==> config.mk <==
export PLATFORM = ihp-sg13g2
export DESIGN_NAME = alu_share_arbiter
export DESIGN_NICKNAME = d
export VERILOG_FILES = /design/src/rtl/alu_share_arbiter.sv
export SDC_FILE = /design/constraint.sdc
export NUM_CORES = 1
export LEC_CHECK = 0
export BUFFER_PORTS_ARGS = -buffer_cell sg13g2_buf_2
export CORE_MARGIN = 30
export CORE_UTILIZATION = 47
export DETAILED_ROUTE_END_ITERATION = 8
export GPL_ROUTABILITY_DRIVEN = 1
export PLACE_DENSITY = 0.91
export REMOVE_ABC_BUFFERS = 1
export SLEW_MARGIN = 20
export SYNTH_ARGS = -nofsm -noshare
export SYNTH_HDL_FRONTEND = slang
export SYNTH_SLANG_ARGS = --single-unit
==> constraint.sdc <==
create_clock -name clk -period 1.4 [get_ports clk]
set_clock_uncertainty 0.2 [all_clocks]
set_input_delay 0.07 -clock clk [delete_from_list [all_inputs] [get_ports clk]]
set_output_delay 0.07 -clock clk [all_outputs]
set_load 0.02 [all_outputs]
==> src/rtl/alu_share_arbiter.sv <==
// rtl/alu_share_arbiter.sv - arbitrates two requesters onto one shared ALU/shifter
//
// Purpose: picks one of two requesters (0 = execute stage, 1 = aux/debug),
// latches its operands into the ALU input registers, captures the ALU result
// and SZCV one cycle later, maintains the architectural flag register and
// returns the response to the owning requester over a valid/ready handshake.
//
// Build option: ALU_ARB_FIXED_PRIO_EN - when defined, requester 0 always wins
// contention; otherwise contention is resolved round-robin.
//
// Ports:
//   clk, rst                       clock, synchronous active-high reset
//   req_valid/req_ready [1:0]      request handshake, one bit per requester
//   req_op/req_shd [7:0]           {r1, r0} 4-bit opcode / shift distance
//   req_a/req_b [31:0]             {r1, r0} 16-bit operands
//   rsp_valid/rsp_ready [1:0]      response handshake, one-hot to owner
//   rsp_res [15:0], rsp_szcv [3:0] captured result and SZCV
//   alu_op/alu_a/alu_b/alu_shift_d registered drive to the external ALU
//   alu_res, alu_szcv              combinational return from the external ALU
//   flags [3:0]                    architectural SZCV register
//   busy                           high whenever a transaction is in flight

module alu_share_arbiter #(
  parameter int W    = 16,
  parameter int NREQ = 2
) (
  input  logic                clk,
  input  logic                rst,
  input  logic [NREQ-1:0]     req_valid,
  output logic [NREQ-1:0]     req_ready,
  input  logic [4*NREQ-1:0]   req_op,
  input  logic [NREQ*W-1:0]   req_a,
  input  logic [NREQ*W-1:0]   req_b,
  input  logic [4*NREQ-1:0]   req_shd,
  output logic [NREQ-1:0]     rsp_valid,
  input  logic [NREQ-1:0]     rsp_ready,
  output logic [W-1:0]        rsp_res,
  output logic [3:0]          rsp_szcv,
  output logic [3:0]          alu_op,
  output logic [W-1:0]        alu_a,
  output logic [W-1:0]        alu_b,
  output logic [3:0]          alu_shift_d,
  input  logic [W-1:0]        alu_res,
  input  logic [3:0]          alu_szcv,
  output logic [3:0]          flags,
  output logic                busy
);

  typedef enum logic [1:0] {
    IDLE = 2'd0,
    EXEC = 2'd1,
    RESP = 2'd2
  } state_t;

  state_t       state, state_nx;
  logic         last_grant;
  logic         owner;
  logic         grant;
  logic         accept;
  logic         op_arith;
  logic         op_logic;
  logic [3:0]   op_q;
  logic [3:0]   shd_q;
  logic [W-1:0] a_q;
  logic [W-1:0] b_q;
  logic [W-1:0] res_q;
  logic [3:0]   szcv_q;
  logic [3:0]   flags_q;

  // Grant selection; only meaningful while IDLE with at least one valid.
  always_comb begin
    grant = 1'b0;
    if (req_valid[0] && req_valid[1]) begin
`ifdef ALU_ARB_FIXED_PRIO_EN
      grant = 1'b0;
`else
      grant = ~last_grant;
`endif
    end else if (req_valid[1]) begin
      grant = 1'b1;
    end
  end

  // Opcode classes: arithmetic writes all of SZCV, logic/move/shift writes
  // only S and Z, anything else is illegal and produces a zero response.
  always_comb begin
    op_arith = 1'b0;
    op_logic = 1'b0;
    case (op_q)
      4'b0000, 4'b0001, 4'b0101: op_arith = 1'b1;
      4'b0010, 4'b0011, 4'b0100, 4'b0110,
      4'b1000, 4'b1001, 4'b1010, 4'b1011: op_logic = 1'b1;
      default: ;
    endcase
  end

  always_comb begin
    state_nx  = state;
    req_ready = '0;
    rsp_valid = '0;
    accept    = 1'b0;
    case (state)
      IDLE: begin
        if (|req_valid) begin
          accept           = 1'b1;
          req_ready[grant] = 1'b1;
          state_nx         = EXEC;
        end
      end
      EXEC: state_nx = RESP;
      RESP: begin
        rsp_valid[owner] = 1'b1;
        if (rsp_ready[owner]) state_nx = IDLE;
      end
      default: state_nx = IDLE;
    endcase
    // Nothing may be handshaken while reset is asserted.
    if (rst) begin
      req_ready = '0;
      rsp_valid = '0;
      accept    = 1'b0;
    end
  end

  always_ff @(posedge clk) begin
    if (rst) begin
      state      <= IDLE;
      last_grant <= 1'b1;
      owner      <= 1'b0;
      op_q       <= '0;
      a_q        <= '0;
      b_q        <= '0;
      shd_q      <= '0;
      res_q      <= '0;
      szcv_q     <= '0;
      flags_q    <= '0;
    end else begin
      state <= state_nx;
      if (accept) begin
        last_grant <= grant;
        owner      <= grant;
        op_q       <= grant ? req_op[7:4]       : req_op[3:0];
        shd_q      <= grant ? req_shd[7:4]      : req_shd[3:0];
        a_q        <= grant ? req_a[2*W-1:W]    : req_a[W-1:0];
        b_q        <= grant ? req_b[2*W-1:W]    : req_b[W-1:0];
      end
      if (state == EXEC) begin
        if (op_arith || op_logic) begin
          res_q  <= alu_res;
          szcv_q <= alu_szcv;
        end else begin
          res_q  <= '0;
          szcv_q <= '0;
        end
        if (op_arith) begin
          flags_q <= alu_szcv;
        end else if (op_logic) begin
          flags_q[3:2] <= alu_szcv[3:2];
        end
      end
    end
  end

  assign alu_op      = op_q;
  assign alu_a       = a_q;
  assign alu_b       = b_q;
  assign alu_shift_d = shd_q;
  assign rsp_res     = res_q;
  assign rsp_szcv    = szcv_q;
  assign flags       = flags_q;
  assign busy        = (state != IDLE);

endmodule

==> impl_results.html, run 1 <==
<table>
<tr><th>Metric</th><th>Value</th></tr>
<tr><th colspan="2">Min path</th></tr>
<tr><td>Depth of the worst hold-timing path</td><td>6</td></tr>
<tr><td>Endpoint, Worst Hold</td><td>alu_b[1]</td></tr>
<tr><td>Start point of the worst hold path</td><td>rst</td></tr>
<tr><td>Hold Path Class</td><td>in2reg</td></tr>
<tr><th colspan="2">Timing</th></tr>
<tr><td>Number of max-fanout violations in the final report</td><td>1</td></tr>
<tr><td>Setup-failing EPs final</td><td>0</td></tr>
<tr><td>Final worst-path cycle share</td><td>99.7%</td></tr>
<tr><td>Max-slew violation total from the final report</td><td>0</td></tr>
<tr><td>Maximum clock frequency</td><td>716 MHz</td></tr>
<tr><td>Slew at the pin closest to its max-slew limit</td><td>235 ps</td></tr>
<tr><td>Max transition margin</td><td>90.6%</td></tr>
<tr><td>Shortest clock period the worst path allows after layout</td><td>1400 ps</td></tr>
<tr><td>Final hold viol count</td><td>0</td></tr>
<tr><th colspan="2">Setup path</th></tr>
<tr><td>Register-to-Register Path Depth</td><td>6</td></tr>
<tr><td>CP max stage delay</td><td>around 210 ps</td></tr>
<tr><td>Register-to-Register Setup Slack</td><td>4 ps</td></tr>
<tr><td>Worst flop-to-flop path startpoint</td><td>state[1]</td></tr>
<tr><td>Critical path capture point type</td><td>flip-flop</td></tr>
<tr><td>Cells along the critical path</td><td>nor3_2 &gt; and3_2 &gt; buf_1 &gt; buf_2 &gt; a22oi_1 &gt; nand2_1</td></tr>
<tr><td>Endpoint of the worst-slack reg-to-reg timing path</td><td>alu_shift_d[1]</td></tr>
<tr><td>Buffers and inverters on the worst path</td><td>2</td></tr>
<tr><td>Startpoint of the most critical setup path</td><td>state[1]</td></tr>
<tr><td>Critical path's top delay family</td><td>simple AND/OR/NAND/NOR gates</td></tr>
<tr><td>Worst EP required</td><td>1410 ps</td></tr>
<tr><td>CP Launch Type</td><td>flip-flop</td></tr>
<tr><td>Slowest cell on the critical path</td><td>sg13g2_dfrbpq_2</td></tr>
<tr><td>Kind of critical path</td><td>reg2reg</td></tr>
<tr><td>Maximum fanout along the worst path</td><td>8</td></tr>
<tr><td>Critical path data arrival time</td><td>1400 ps</td></tr>
<tr><th colspan="2">Floorplan</th></tr>
<tr><td>Tap cell count</td><td>0</td></tr>
<tr><td>Die Ht</td><td>approximately 170 µm</td></tr>
<tr><td>Num rows</td><td>29</td></tr>
<tr><td>Horizontal extent of the die</td><td>170 µm</td></tr>
<tr><td>Die footprint</td><td>between 20000 and 30000 µm²</td></tr>
<tr><td>Count of boundary I/O pins</td><td>~180</td></tr>
<tr><td>Effective utilization at floorplan</td><td>47.3%</td></tr>
<tr><td>CORE AREA</td><td>12000 µm²</td></tr>
<tr><th colspan="2">Clocking</th></tr>
<tr><td>Cell at the root of the clock tree</td><td>sg13g2_buf_4</td></tr>
<tr><td>Maximum level of the CTS H-tree</td><td>4</td></tr>
<tr><td>Number of sinks handled by clock tree synthesis</td><td>just under 70</td></tr>
<tr><td>Number of buffers created by CTS</td><td>17</td></tr>
<tr><td>Clock latency reported for the late side of the worst-skew pair</td><td>330 ps</td></tr>
<tr><td>Clock transition at the registers of the reported paths</td><td>40 ps</td></tr>
<tr><td>Deepest clock path buffer count</td><td>2</td></tr>
<tr><td>Clock tree from TritonCTS</td><td>done</td></tr>
<tr><th colspan="2">Power and ir drop</th></tr>
<tr><td>Power density over the cells</td><td>roughly 530 nW/µm²</td></tr>
<tr><td>Final Total Pwr</td><td>about 5300 µW</td></tr>
<tr><td>Static leakage</td><td>~0.24 µW</td></tr>
<tr><td>Max rail drop VDD</td><td>~5.0 mV</td></tr>
<tr><th colspan="2">Finish</th></tr>
<tr><td>Area Growth Syn to Fin</td><td>77.0%</td></tr>
<tr><td>Fillers</td><td>373</td></tr>
<tr><td>Most used cells in the layout excluding fill and tap cells</td><td>sg13g2_buf_2 (181), sg13g2_dlygate4sd3_1 (108), sg13g2_nand2_1 (83)</td></tr>
<tr><td>Net count reported at finish</td><td>789</td></tr>
<tr><td>Share of final-layout standard cells stronger than drive strength 1</td><td>31.5%</td></tr>
<tr><td>Antenna diode count</td><td>0</td></tr>
<tr><td>Non-filler cells in the finished layout</td><td>693</td></tr>
<tr><td>Most common cell after layout, fill and taps aside</td><td>sg13g2_buf_2</td></tr>
<tr><th colspan="2">Detailed routing</th></tr>
<tr><td>Drt total wl</td><td>24.8 mm</td></tr>
<tr><td>Post-DR vias/cell</td><td>5.84</td></tr>
<tr><td>Antenna Nets Post-Route</td><td>0</td></tr>
<tr><td>Routed vias</td><td>4047</td></tr>
<tr><td>Starting DRC count in detailed routing</td><td>between 300 and 400</td></tr>
<tr><td>DRC violations left</td><td>0</td></tr>
<tr><td>First-pass iteration count of the detailed router</td><td>4</td></tr>
<tr><td>Detail-routed net length per standard cell</td><td>between 30 and 40 µm</td></tr>
<tr><th colspan="2">Place</th></tr>
<tr><td>Post-Place Cells</td><td>540</td></tr>
<tr><td>Last weighted congestion value of the routability-driven placer</td><td>between 0.6 and 0.7</td></tr>
<tr><td>Detailed placer's ending HPWL</td><td>14.4 mm</td></tr>
<tr><td>Port Buf Inserts</td><td>about 170</td></tr>
<tr><th colspan="2">Global route</th></tr>
<tr><td>Global-route wire length before repair</td><td>around 32 mm</td></tr>
<tr><td>Number of global-route vias before repair</td><td>3802</td></tr>
<tr><td>GRT Resource Usage Total</td><td>between 10% and 20%</td></tr>
<tr><td>Total gr overflow</td><td>0</td></tr>
<tr><td>Maximum number of pins on one net before global-route repair</td><td>17</td></tr>
<tr><td>Number of antenna violations at the first check in global routing</td><td>0</td></tr>
<tr><th colspan="2">Yosys</th></tr>
<tr><td>Combined area of all synthesized cells</td><td>between 5000 and 6000 µm²</td></tr>
<tr><td>Sequential cell area fraction in the yosys report</td><td>58.7%</td></tr>
<tr><td>Warning count from the yosys run</td><td>1</td></tr>
<tr><td>Library cell occupying the most area in the post-synthesis netlist</td><td>sg13g2_dfrbpq_1</td></tr>
<tr><td>Cells after synthesis</td><td>290</td></tr>
<tr><td>Cells taking the most area after synthesis</td><td>sg13g2_dfrbpq_1 (59%), sg13g2_nand2_1 (11%), sg13g2_a22oi_1 (7.8%)</td></tr>
<tr><td>Synthesis-stage register bit count</td><td>68</td></tr>
<tr><td>Top-area cell type share of the netlist area</td><td>between 50% and 60%</td></tr>
<tr><td>Mean instance size in the synthesized netlist</td><td>19.6 µm²</td></tr>
<tr><td>Post-synthesis cell type count</td><td>26</td></tr>
<tr><th colspan="2">Outcome</th></tr>
<tr><td>Violated checks</td><td>fanout limit</td></tr>
<tr><td>Outcome</td><td>complete, but fails checks</td></tr>
<tr><th colspan="2">Job</th></tr>
<tr><td>Number of maximum-capacitance constraint violations</td><td>0</td></tr>
</table>
tightest hold or removal path, delay by kind of cell:
family | cells | cell delay [ps]
buf+inv | 2 | 190
simple gates | 4 | 290
synth_stat cells, drive strengths merged:
cell type / number
nor2: 4
inv: 4
and3: 2
mux2: 5
tiehi: 1
or2: 1
nor3: 3
dfrbpq: 68
nor2b: 7
a21oi: 2
and2: 21
nand2: 83
o21ai: 3
a22oi: 41
nand2b: 4
or4: 1
nand3: 1
a21o: 20
buf: 19
stage by stage:
stage               setup slack (ps)  utilization, %  TNS [ps]  hold WS, ps  area (µm²)
finish                          4.30            83.8         0         46.5       10000
global route                   -57.9            83.8      -274         39.8       10000
CTS                             9.16            82.6         0         47.8        9910
detailed placement              93.7            63.4         0         29.3        7610
global placement                 150            63.4         0         27.8        7610
floorplan                      -18.2               -      -730        -77.2        5710
flip-flops by register name, indices dropped and copies added (netlist names), 2 cells and up:
name,flops
alu_a,16
alu_b,16
rsp_res,16
alu_op,4
alu_shift_d,4
flags,4
rsp_szcv,4
state,2
worst max path at each step:
stage	endpoint	cells past startpoint	slack, ps
2_1_floorplan	alu_a[0]	4	-20
3_3_place_gp	alu_a[13]	6	150
3_5_place_dp	alu_b[14]	5	90
4_1_cts	req_ready[1]	5	9
5_1_grt	alu_a[12]	8	-60
6_report	alu_shift_d[1]	6	4
power breakdown:
part	total, µW	switching, µW	internal [µW]
Sequential	2940	84.9	2850
Clock	1460	573	886
Combinational	942	453	489
Total	5340	1110	4230
metal layers:
| metal | vias up | global-route usage, % | routed length (µm) |
|---|---|---|---|
| Metal1 | 1772 | - | - |
| Metal2 | 1917 | 26.2 | 11200 |
| Metal3 | 354 | 16.1 | 10500 |
| Metal4 | 4 | 1.19 | 3000 |
| Metal5 | - | 0 | 7 |
cells by family (layout without fill, tap and decap cells):
| logic type | count (synthesis) | in the layout | share of synthesized area, % |
|---|---|---|---|
| flip-flops | 68 | 68 | 58.7 |
| AND/OR/NAND/NOR | 127 | 127 | 18.1 |
| AO/OA/AOI/OAI | 66 | 66 | 13.2 |
| multiplexers | 5 | 5 | 1.60 |
| buffers and inverters | 23 | 359 | 8.31 |
| other | 1 | 68 | 0.128 |
area by class of cell:
cell class	count	area [µm²]	share of cell area, %
Clock buffer	17	392	3.90
Clock inverter	12	65.3	0.650
Tie cell	68	494	4.91
Sequential cell	68	3330	33.2
Inverter	4	21.8	0.217
Timing Repair Buffer	326	3870	38.6
Multi-Input combinational cell	198	1870	18.6
timing repair:
action | CTS | global route
pin swaps | 3 | 6
setup buffers | 2 | 14
setup endpoints to repair | 2 | 19
hold buffers | 110 | 0
resized for setup | 5 | 9
hold endpoints to repair | 68 | 0
(Power assumes the default switching activity.)
==> inputs of run 2 (changes only) <==
--- a/config.mk
+++ b/config.mk
@@ -11,6 +11,7 @@
 export DETAILED_ROUTE_END_ITERATION = 8
 export GPL_ROUTABILITY_DRIVEN = 1
 export PLACE_DENSITY = 0.91
+export RECOVER_POWER = 50
 export REMOVE_ABC_BUFFERS = 1
 export SLEW_MARGIN = 20
 export SYNTH_ARGS = -nofsm -noshare
==> run 2 against run 1 <==
The run still ends with fanout limit unresolved. Non-clock buffer count stayed put. Final cell count stayed put. Fmax is 0.20% lower. Setup slack worse by 2.7 ps. Register-to-register slack hardly changed. Highest routed layer unchanged.
==> impl_results.html, run 2 (synthesized netlist as in run 1, its figures left out) <==
<table>
<tr><th>Metric</th><th>Value</th></tr>
<tr><th colspan="2">Outcome</th></tr>
<tr><td>Outcome</td><td>complete, but fails checks</td></tr>
<tr><td>Violated checks</td><td>fanout limit</td></tr>
<tr><th colspan="2">Setup path</th></tr>
<tr><td>Register-to-Register Path Depth</td><td>6 (unchanged)</td></tr>
<tr><td>Critical path capture point type</td><td>flip-flop</td></tr>
<tr><td>Critical path data arrival time</td><td>1410 ps (about the same)</td></tr>
<tr><td>CP max stage delay</td><td>210 ps (about the same)</td></tr>
<tr><td>Register-to-Register Setup Slack</td><td>2 ps (about the same)</td></tr>
<tr><td>Kind of critical path</td><td>reg2reg</td></tr>
<tr><td>Cells along the critical path</td><td>nor3_2 &gt; and3_2 &gt; buf_1 &gt; buf_2 &gt; a22oi_1 &gt; nand2_1</td></tr>
<tr><td>Maximum fanout along the worst path</td><td>8 (unchanged)</td></tr>
<tr><td>Worst flop-to-flop path startpoint</td><td>state[1]</td></tr>
<tr><td>Slowest cell on the critical path</td><td>sg13g2_dfrbpq_2</td></tr>
<tr><td>CP Launch Type</td><td>flip-flop</td></tr>
<tr><td>Endpoint of the worst-slack reg-to-reg timing path</td><td>alu_a[14]</td></tr>
<tr><td>Worst EP required</td><td>1410 ps (about the same)</td></tr>
<tr><th colspan="2">Min path</th></tr>
<tr><td>Hold Path Class</td><td>in2reg</td></tr>
<tr><td>Depth of the worst hold-timing path</td><td>6 (unchanged)</td></tr>
<tr><td>Endpoint, Worst Hold</td><td>alu_b[1]</td></tr>
<tr><td>Start point of the worst hold path</td><td>rst</td></tr>
<tr><th colspan="2">Clocking</th></tr>
<tr><td>Number of sinks handled by clock tree synthesis</td><td>68 (unchanged)</td></tr>
<tr><td>Maximum level of the CTS H-tree</td><td>4 (unchanged)</td></tr>
<tr><td>Number of buffers created by CTS</td><td>17 (unchanged)</td></tr>
<tr><td>Clock tree from TritonCTS</td><td>done</td></tr>
<tr><td>Clock latency reported for the late side of the worst-skew pair</td><td>330 ps (about the same)</td></tr>
<tr><td>Clock transition at the registers of the reported paths</td><td>40 ps (about the same)</td></tr>
<tr><td>Cell at the root of the clock tree</td><td>sg13g2_buf_4</td></tr>
<tr><td>Deepest clock path buffer count</td><td>2 (unchanged)</td></tr>
<tr><th colspan="2">Place</th></tr>
<tr><td>Worst slack at placement</td><td>93.7 ps (unchanged)</td></tr>
<tr><td>Post-DP Area</td><td>7610 µm² (unchanged)</td></tr>
<tr><td>Last weighted congestion value of the routability-driven placer</td><td>0.635 (unchanged)</td></tr>
<tr><td>Port Buf Inserts</td><td>174 (unchanged)</td></tr>
<tr><td>Detailed placer's ending HPWL</td><td>14.4 mm (unchanged)</td></tr>
<tr><th colspan="2">Floorplan</th></tr>
<tr><td>CORE AREA</td><td>12000 µm² (unchanged)</td></tr>
<tr><td>Num rows</td><td>29 (unchanged)</td></tr>
<tr><td>Effective utilization at floorplan</td><td>47.3% (unchanged)</td></tr>
<tr><td>Horizontal extent of the die</td><td>170 µm (unchanged)</td></tr>
<tr><td>Die Ht</td><td>170 µm (unchanged)</td></tr>
<tr><td>Tap cell count</td><td>0 (unchanged)</td></tr>
<tr><td>Die footprint</td><td>28900 µm² (unchanged)</td></tr>
<tr><td>Count of boundary I/O pins</td><td>175 (unchanged)</td></tr>
<tr><th colspan="2">Finish</th></tr>
<tr><td>Share of final-layout standard cells stronger than drive strength 1</td><td>22.2% (-9.2 points)</td></tr>
<tr><td>Most used cells in the layout excluding fill and tap cells</td><td>sg13g2_buf_2 (117), sg13g2_dlygate4sd3_1 (108), sg13g2_buf_1 (89)</td></tr>
<tr><td>Area Growth Syn to Fin</td><td>74.9%</td></tr>
<tr><td>Most common cell after layout, fill and taps aside</td><td>sg13g2_buf_2</td></tr>
<tr><td>Net count reported at finish</td><td>789 (unchanged)</td></tr>
<tr><td>Antenna diode count</td><td>0 (unchanged)</td></tr>
<tr><td>Fillers</td><td>416 (+12%)</td></tr>
<tr><td>Final standard cell area without fillers</td><td>9930 µm² (-1.2%)</td></tr>
<tr><th colspan="2">Global route</th></tr>
<tr><td>Maximum number of pins on one net before global-route repair</td><td>17 (unchanged)</td></tr>
<tr><td>Global-route wire length before repair</td><td>32.1 mm (unchanged)</td></tr>
<tr><td>Number of antenna violations at the first check in global routing</td><td>0 (unchanged)</td></tr>
<tr><td>GRT Resource Usage Total</td><td>10.5% (unchanged)</td></tr>
<tr><td>Number of global-route vias before repair</td><td>3802 (unchanged)</td></tr>
<tr><td>Total gr overflow</td><td>0 (unchanged)</td></tr>
<tr><th colspan="2">Timing</th></tr>
<tr><td>Final worst-path cycle share</td><td>99.9% (+0.20 points)</td></tr>
<tr><td>Maximum clock frequency</td><td>715 MHz (-0.20%)</td></tr>
<tr><td>Shortest clock period the worst path allows after layout</td><td>1400 ps (+2.73 ps)</td></tr>
<tr><td>Number of max-fanout violations in the final report</td><td>1 (unchanged)</td></tr>
<tr><td>Fin Setup TNS</td><td>0 ps (unchanged)</td></tr>
<tr><td>Final hold viol count</td><td>0 (unchanged)</td></tr>
<tr><td>Slew at the pin closest to its max-slew limit</td><td>233 ps (-1.60 ps)</td></tr>
<tr><td>Max-slew violation total from the final report</td><td>0 (unchanged)</td></tr>
<tr><td>Setup-failing EPs final</td><td>0 (unchanged)</td></tr>
<tr><td>Final setup slack of the worst path</td><td>1.57 ps (-2.73 ps)</td></tr>
<tr><td>Max transition margin</td><td>90.7% (about the same)</td></tr>
<tr><th colspan="2">Detailed routing</th></tr>
<tr><td>Starting DRC count in detailed routing</td><td>356 (-7.0%)</td></tr>
<tr><td>First-pass iteration count of the detailed router</td><td>5 (+1)</td></tr>
<tr><td>Detail-routed net length per standard cell</td><td>35.8 µm (+0.14%)</td></tr>
<tr><td>Routed vias</td><td>4088 (+1.0%)</td></tr>
<tr><td>DRC violations left</td><td>0 (unchanged)</td></tr>
<tr><td>Antenna Nets Post-Route</td><td>0 (unchanged)</td></tr>
<tr><td>Post-DR vias/cell</td><td>5.90 (+1.0%)</td></tr>
<tr><td>Drt total wl</td><td>24.8 mm (+0.14%)</td></tr>
<tr><th colspan="2">Power and ir drop</th></tr>
<tr><td>Power density over the cells</td><td>534 nW/µm² (+0.54%)</td></tr>
<tr><td>Max rail drop VDD</td><td>8.31 mV (+65%)</td></tr>
<tr><td>Static leakage</td><td>0.236 µW (-1.1%)</td></tr>
<tr><th colspan="2">Job</th></tr>
<tr><td>Number of maximum-capacitance constraint violations</td><td>0 (unchanged)</td></tr>
</table>
==> run 2: worst max-delay path: cells and delay by family (launching register included) <==
kind / cells / cell delay, ps
simple gates: 3 / 380
buf+inv: 2 / 370
flops: 1 / 210
compound gates: 1 / 110
==> run 2: report_power, final <==
group | switching [µW] | internal [µW]
sequential | 83.0 | 2850
combinational | 455 | 456
clock | 573 | 886
==> run 2: final cells by class <==
type	count	area (µm²)	share of cell area, %
Timing Repair Buffer	326	3760	37.8
Clock inverter	12	65.3	0.658
Sequential cell	68	3330	33.6
Tie cell	68	494	4.97
Multi-Input combinational cell	198	1870	18.8
Clock buffer	17	392	3.95
Inverter	4	21.8	0.219
==> run 2: how the worst max path moves through the flow <==
stage / cells past startpoint / endpoint / slack [ps] / startpoint
after floorplan: 4 / alu_a[0] / -20 / state[1]
after global placement: 6 / alu_a[13] / 150 / state[1]
after detailed placement: 5 / alu_b[14] / 90 / state[1]
after CTS: 5 / req_ready[1] / 9 / state[1]
after global routing: 8 / alu_a[12] / -60 / state[1]
final: 6 / alu_a[14] / 2 / state[1]
==> run 2: timing repair <==
item / 4_1_cts / 5_1_grt
hold buffers: 110 / 0
pin swaps: 3 / 6
endpoints found under the hold margin: 68 / 0
setup buffers: 2 / 14
endpoints found under the setup margin: 2 / 19
resized for setup: 5 / 9
==> run 2: per-layer routing <==
| metal | GRT usage [%] | routed length [µm] | up-vias |
|---|---|---|---|
| Metal1 | - | - | 1770 |
| Metal2 | 26.2 | 11400 | 1945 |
| Metal3 | 16.1 | 10500 | 359 |
| Metal4 | 1.19 | 2830 | 14 |
| Metal5 | 0 | 69 | - |
==> run 2: through the flow <==
stage          cells  total power [µW]  hold WS [ps]  util, %
5_1_grt          693              5450          39.8     82.8
4_1_cts          681              5220          47.8     82.6
2_1_floorplan    338              3220         -77.2        -
6_report         693              5310          41.5     82.8
3_3_place_gp     540              3560          27.8     63.4
3_5_place_dp     540              3590          29.3     63.4
==> inputs of run 3 (changes only) <==
--- a/config.mk
+++ b/config.mk
@@ -10,6 +10,7 @@
 export CORE_UTILIZATION = 47
 export DETAILED_ROUTE_END_ITERATION = 8
 export GPL_ROUTABILITY_DRIVEN = 1
+export HOLD_SLACK_MARGIN = 0.05
 export PLACE_DENSITY = 0.91
 export RECOVER_POWER = 50
 export REMOVE_ABC_BUFFERS = 1
==> run 3 against run 2 <==
The flow finishes with violations (fanout limit, setup timing). Register-to-register slack about the same. Setup slack got worse by 34 ps. First-iteration DRC count fell by 13%. Flip-flop and latch count stayed put. Global-route usage grew 0.27 points. Critical path type is now in2reg. Largest power group unchanged. Highest routed layer unchanged.
==> impl_results.html, run 3 (synthesized netlist as in run 1, its figures left out) <==
<table>
<tr><th>Metric</th><th>Value</th></tr>
<tr><th colspan="2">Setup path</th></tr>
<tr><td>Maximum fanout along the worst path</td><td>7 (-1)</td></tr>
<tr><td>Critical path data arrival time</td><td>1440 ps (+30 ps)</td></tr>
<tr><td>Critical path's top delay family</td><td>buffers and inverters</td></tr>
<tr><td>Kind of critical path</td><td>in2reg</td></tr>
<tr><td>Worst EP required</td><td>1410 ps (about the same)</td></tr>
<tr><td>Register-to-Register Setup Slack</td><td>-10 ps (about the same)</td></tr>
<tr><td>Cells along the critical path</td><td>buf_2 &gt; dlygate4sd3_1 &gt; nor3_2 &gt; and3_2 &gt; buf_1 &gt; buf_1 &gt; buf_2 &gt; buf_2 &gt; nand2_1 &gt; nand2_1</td></tr>
<tr><td>CP Launch Type</td><td>input pin</td></tr>
<tr><td>Buffers and inverters on the worst path</td><td>6 (+4)</td></tr>
<tr><td>Most used cell along the critical path</td><td>sg13g2_buf_2</td></tr>
<tr><td>Slowest cell on the critical path</td><td>sg13g2_dlygate4sd3_1</td></tr>
<tr><td>Critical path capture point type</td><td>flip-flop</td></tr>
<tr><td>CP max stage delay</td><td>400 ps (+190 ps)</td></tr>
<tr><th colspan="2">Floorplan</th></tr>
<tr><td>Count of boundary I/O pins</td><td>175 (unchanged)</td></tr>
<tr><td>CORE AREA</td><td>12000 µm² (unchanged)</td></tr>
<tr><td>Num rows</td><td>29 (unchanged)</td></tr>
<tr><td>Die footprint</td><td>28900 µm² (unchanged)</td></tr>
<tr><td>Horizontal extent of the die</td><td>170 µm (unchanged)</td></tr>
<tr><td>Die Ht</td><td>170 µm (unchanged)</td></tr>
<tr><td>Tap cell count</td><td>0 (unchanged)</td></tr>
<tr><td>Effective utilization at floorplan</td><td>47.3% (unchanged)</td></tr>
<tr><th colspan="2">Timing</th></tr>
<tr><td>Slew at the pin closest to its max-slew limit</td><td>227 ps (-5.74 ps)</td></tr>
<tr><td>Final setup slack of the worst path</td><td>-32.5 ps (-34.1 ps)</td></tr>
<tr><td>Shortest clock period the worst path allows after layout</td><td>1430 ps (+34.1 ps)</td></tr>
<tr><td>Fin Setup TNS</td><td>-57.5 ps (-57.5 ps)</td></tr>
<tr><td>Setup-failing EPs final</td><td>3 (+3)</td></tr>
<tr><td>Max transition margin</td><td>90.9% (+0.23 points)</td></tr>
<tr><td>Unrepaired setup endpoints after global routing</td><td>yes</td></tr>
<tr><td>Final hold viol count</td><td>0 (unchanged)</td></tr>
<tr><td>Final worst-path cycle share</td><td>102% (+2.4 points)</td></tr>
<tr><td>Max-slew violation total from the final report</td><td>0 (unchanged)</td></tr>
<tr><td>Number of max-fanout violations in the final report</td><td>1 (unchanged)</td></tr>
<tr><td>Maximum clock frequency</td><td>698 MHz (-2.4%)</td></tr>
<tr><th colspan="2">Job</th></tr>
<tr><td>Number of maximum-capacitance constraint violations</td><td>0 (unchanged)</td></tr>
<tr><th colspan="2">Power and ir drop</th></tr>
<tr><td>Power density over the cells</td><td>534 nW/µm² (about the same)</td></tr>
<tr><td>Power share of the combinational group</td><td>17.1% (about the same)</td></tr>
<tr><td>Static leakage</td><td>0.239 µW (+1.3%)</td></tr>
<tr><td>Switching Fraction</td><td>20.7% (-0.20 points)</td></tr>
<tr><td>Portion of total power attributed to the clock network</td><td>27.5% (about the same)</td></tr>
<tr><td>Max rail drop VDD</td><td>9.51 mV (+14%)</td></tr>
<tr><td>Seq pwr share</td><td>55.5% (+0.2 points)</td></tr>
<tr><td>Sw power</td><td>1100 µW (-1.3%)</td></tr>
<tr><td>Final Total Pwr</td><td>5290 µW (-0.36%)</td></tr>
<tr><td>Cell internal pwr</td><td>4190 µW (-0.11%)</td></tr>
<tr><th colspan="2">Detailed routing</th></tr>
<tr><td>Routed Metal4 length</td><td>2.36 mm (-17%)</td></tr>
<tr><td>First-pass iteration count of the detailed router</td><td>5 (unchanged)</td></tr>
<tr><td>Antenna Nets Post-Route</td><td>0 (unchanged)</td></tr>
<tr><td>Post-DR vias/cell</td><td>5.83 (-1.2%)</td></tr>
<tr><td>Routed vias</td><td>4008 (-2.0%)</td></tr>
<tr><td>Drt total wl</td><td>24.5 mm (-1.2%)</td></tr>
<tr><td>Metal3 wire length</td><td>10.5 mm (-0.49%)</td></tr>
<tr><td>Sum of routed wire segments on Metal2</td><td>11.6 mm (+1.8%)</td></tr>
<tr><td>Starting DRC count in detailed routing</td><td>309 (-13%)</td></tr>
<tr><td>Uppermost layer routed</td><td>Metal5</td></tr>
<tr><td>DRC violations left</td><td>0 (unchanged)</td></tr>
<tr><td>Detail-routed net length per standard cell</td><td>35.6 µm (-0.52%)</td></tr>
<tr><th colspan="2">Clocking</th></tr>
<tr><td>Number of buffers created by CTS</td><td>17 (unchanged)</td></tr>
<tr><td>Number of sinks handled by clock tree synthesis</td><td>68 (unchanged)</td></tr>
<tr><td>Deepest clock path buffer count</td><td>2 (unchanged)</td></tr>
<tr><td>Clock latency reported for the late side of the worst-skew pair</td><td>330 ps (about the same)</td></tr>
<tr><td>Cell at the root of the clock tree</td><td>sg13g2_buf_4</td></tr>
<tr><td>Maximum level of the CTS H-tree</td><td>4 (unchanged)</td></tr>
<tr><td>Clock transition at the registers of the reported paths</td><td>30 ps (about the same)</td></tr>
<tr><td>Clock tree from TritonCTS</td><td>done</td></tr>
<tr><th colspan="2">Place</th></tr>
<tr><td>Post-Place Cells</td><td>540 (unchanged)</td></tr>
<tr><td>Last weighted congestion value of the routability-driven placer</td><td>0.635 (unchanged)</td></tr>
<tr><td>Detailed placer's ending HPWL</td><td>14.4 mm (unchanged)</td></tr>
<tr><td>Port Buf Inserts</td><td>174 (unchanged)</td></tr>
<tr><th colspan="2">Finish</th></tr>
<tr><td>Share of final-layout standard cells stronger than drive strength 1</td><td>21.9% (-0.27 points)</td></tr>
<tr><td>Most used cells in the layout excluding fill and tap cells</td><td>sg13g2_buf_2 (116), sg13g2_dlygate4sd3_1 (109), sg13g2_buf_1 (86)</td></tr>
<tr><td>Area Growth Syn to Fin</td><td>74.4%</td></tr>
<tr><td>Fillers</td><td>416 (unchanged)</td></tr>
<tr><td>Most common cell after layout, fill and taps aside</td><td>sg13g2_buf_2</td></tr>
<tr><td>Net count reported at finish</td><td>784 (-0.63%)</td></tr>
<tr><td>Antenna diode count</td><td>0 (unchanged)</td></tr>
<tr><td>Non-filler cells in the finished layout</td><td>688 (-0.72%)</td></tr>
<tr><th colspan="2">Global route</th></tr>
<tr><td>Number of antenna violations at the first check in global routing</td><td>0 (unchanged)</td></tr>
<tr><td>Maximum number of pins on one net before global-route repair</td><td>17 (unchanged)</td></tr>
<tr><td>GRT Resource Usage Total</td><td>10.8% (+0.27 points)</td></tr>
<tr><td>Global-route wire length before repair</td><td>32.8 mm (+2.2%)</td></tr>
<tr><td>Total gr overflow</td><td>0 (unchanged)</td></tr>
<tr><td>Number of global-route vias before repair</td><td>3862 (+1.6%)</td></tr>
<tr><th colspan="2">Outcome</th></tr>
<tr><td>Outcome</td><td>complete, but fails checks</td></tr>
<tr><td>Violated checks</td><td>fanout limit, setup timing</td></tr>
<tr><th colspan="2">Min path</th></tr>
<tr><td>Hold Path Class</td><td>in2reg</td></tr>
</table>
[run 3: cell count changes in the layout (fill, tap and decap cells not counted), sizes merged]
cell         before  now
dlygate4sd3     108  109
buf             235  229
[run 3: worst paths after layout]
check / from / depth (start not counted) / end
setup / recovery: rst / 10 / alu_a[1]
hold / removal: req_op[4] / 4 / alu_op[0]
setup reg to reg: state[0] / 8 / alu_a[1]
hold reg to reg: alu_b[9] / 2 / alu_b[9]
[run 3: repair_timing]
item / CTS / global route
hold buffers: 111 / 0
setup buffers: 2 / 8
pin swaps: 3 / 4
gates resized for setup: 5 / 9
setup endpoints to repair: 2 / 19
cloned: 0 / 0
hold endpoints to repair: 68 / 0
[run 3: worst register-to-register path, stage delays in order (launching register included)]
cell,delay [ps]
sg13g2_dfrbpq_1,220
sg13g2_nor3_2,120
sg13g2_and3_2,180
sg13g2_buf_1,90
sg13g2_buf_1,80
sg13g2_buf_2,130
sg13g2_buf_2,140
sg13g2_nand2_1,80
sg13g2_nand2_1,50
[run 3: layout make-up]
| class | count | area [µm²] | area share (%) |
|---|---|---|---|
| multi-input cells | 198 | 1870 | 18.9 |
| inverters | 4 | 21.8 | 0.220 |
| repair buffers | 321 | 3730 | 37.6 |
| flip-flops and latches | 68 | 3330 | 33.7 |
| clock inverters | 12 | 65.3 | 0.660 |
| tie cells | 68 | 494 | 4.99 |
| clock buffers | 17 | 392 | 3.96 |
[run 3: per-layer routing]
layer / vias to the layer above / track usage [%]
Metal2: 1934 / 26.6
Metal5: - / 0
Metal3: 299 / 16.4
Metal4: 12 / 1.64
Metal1: 1763 / -
[run 3: through the flow]
| step | utilization (%) | hold WS [ps] | instance area (µm²) | worst slack (ps) |
|---|---|---|---|---|
| finish | 82.5 | 81.0 | 9900 | -32.5 |
| global route | 82.5 | 72.8 | 9900 | -56.9 |
| CTS | 82.7 | 59.4 | 9920 | 9.16 |
| detailed placement | 63.4 | 29.3 | 7610 | 93.7 |
| global placement | 63.4 | 27.8 | 7610 | 150 |
| floorplan | - | -77.2 | 5710 | -18.2 |
[run 3: power by group through the flow]
stage | clock (µW) | sequential (µW) | combinational (µW)
after floorplan | 0 | 3020 | 197
after global placement | 0 | 2940 | 626
after detailed placement | 0 | 2950 | 642
after CTS | 1450 | 2920 | 851
after global routing | 1550 | 2940 | 952
final | 1450 | 2930 | 902
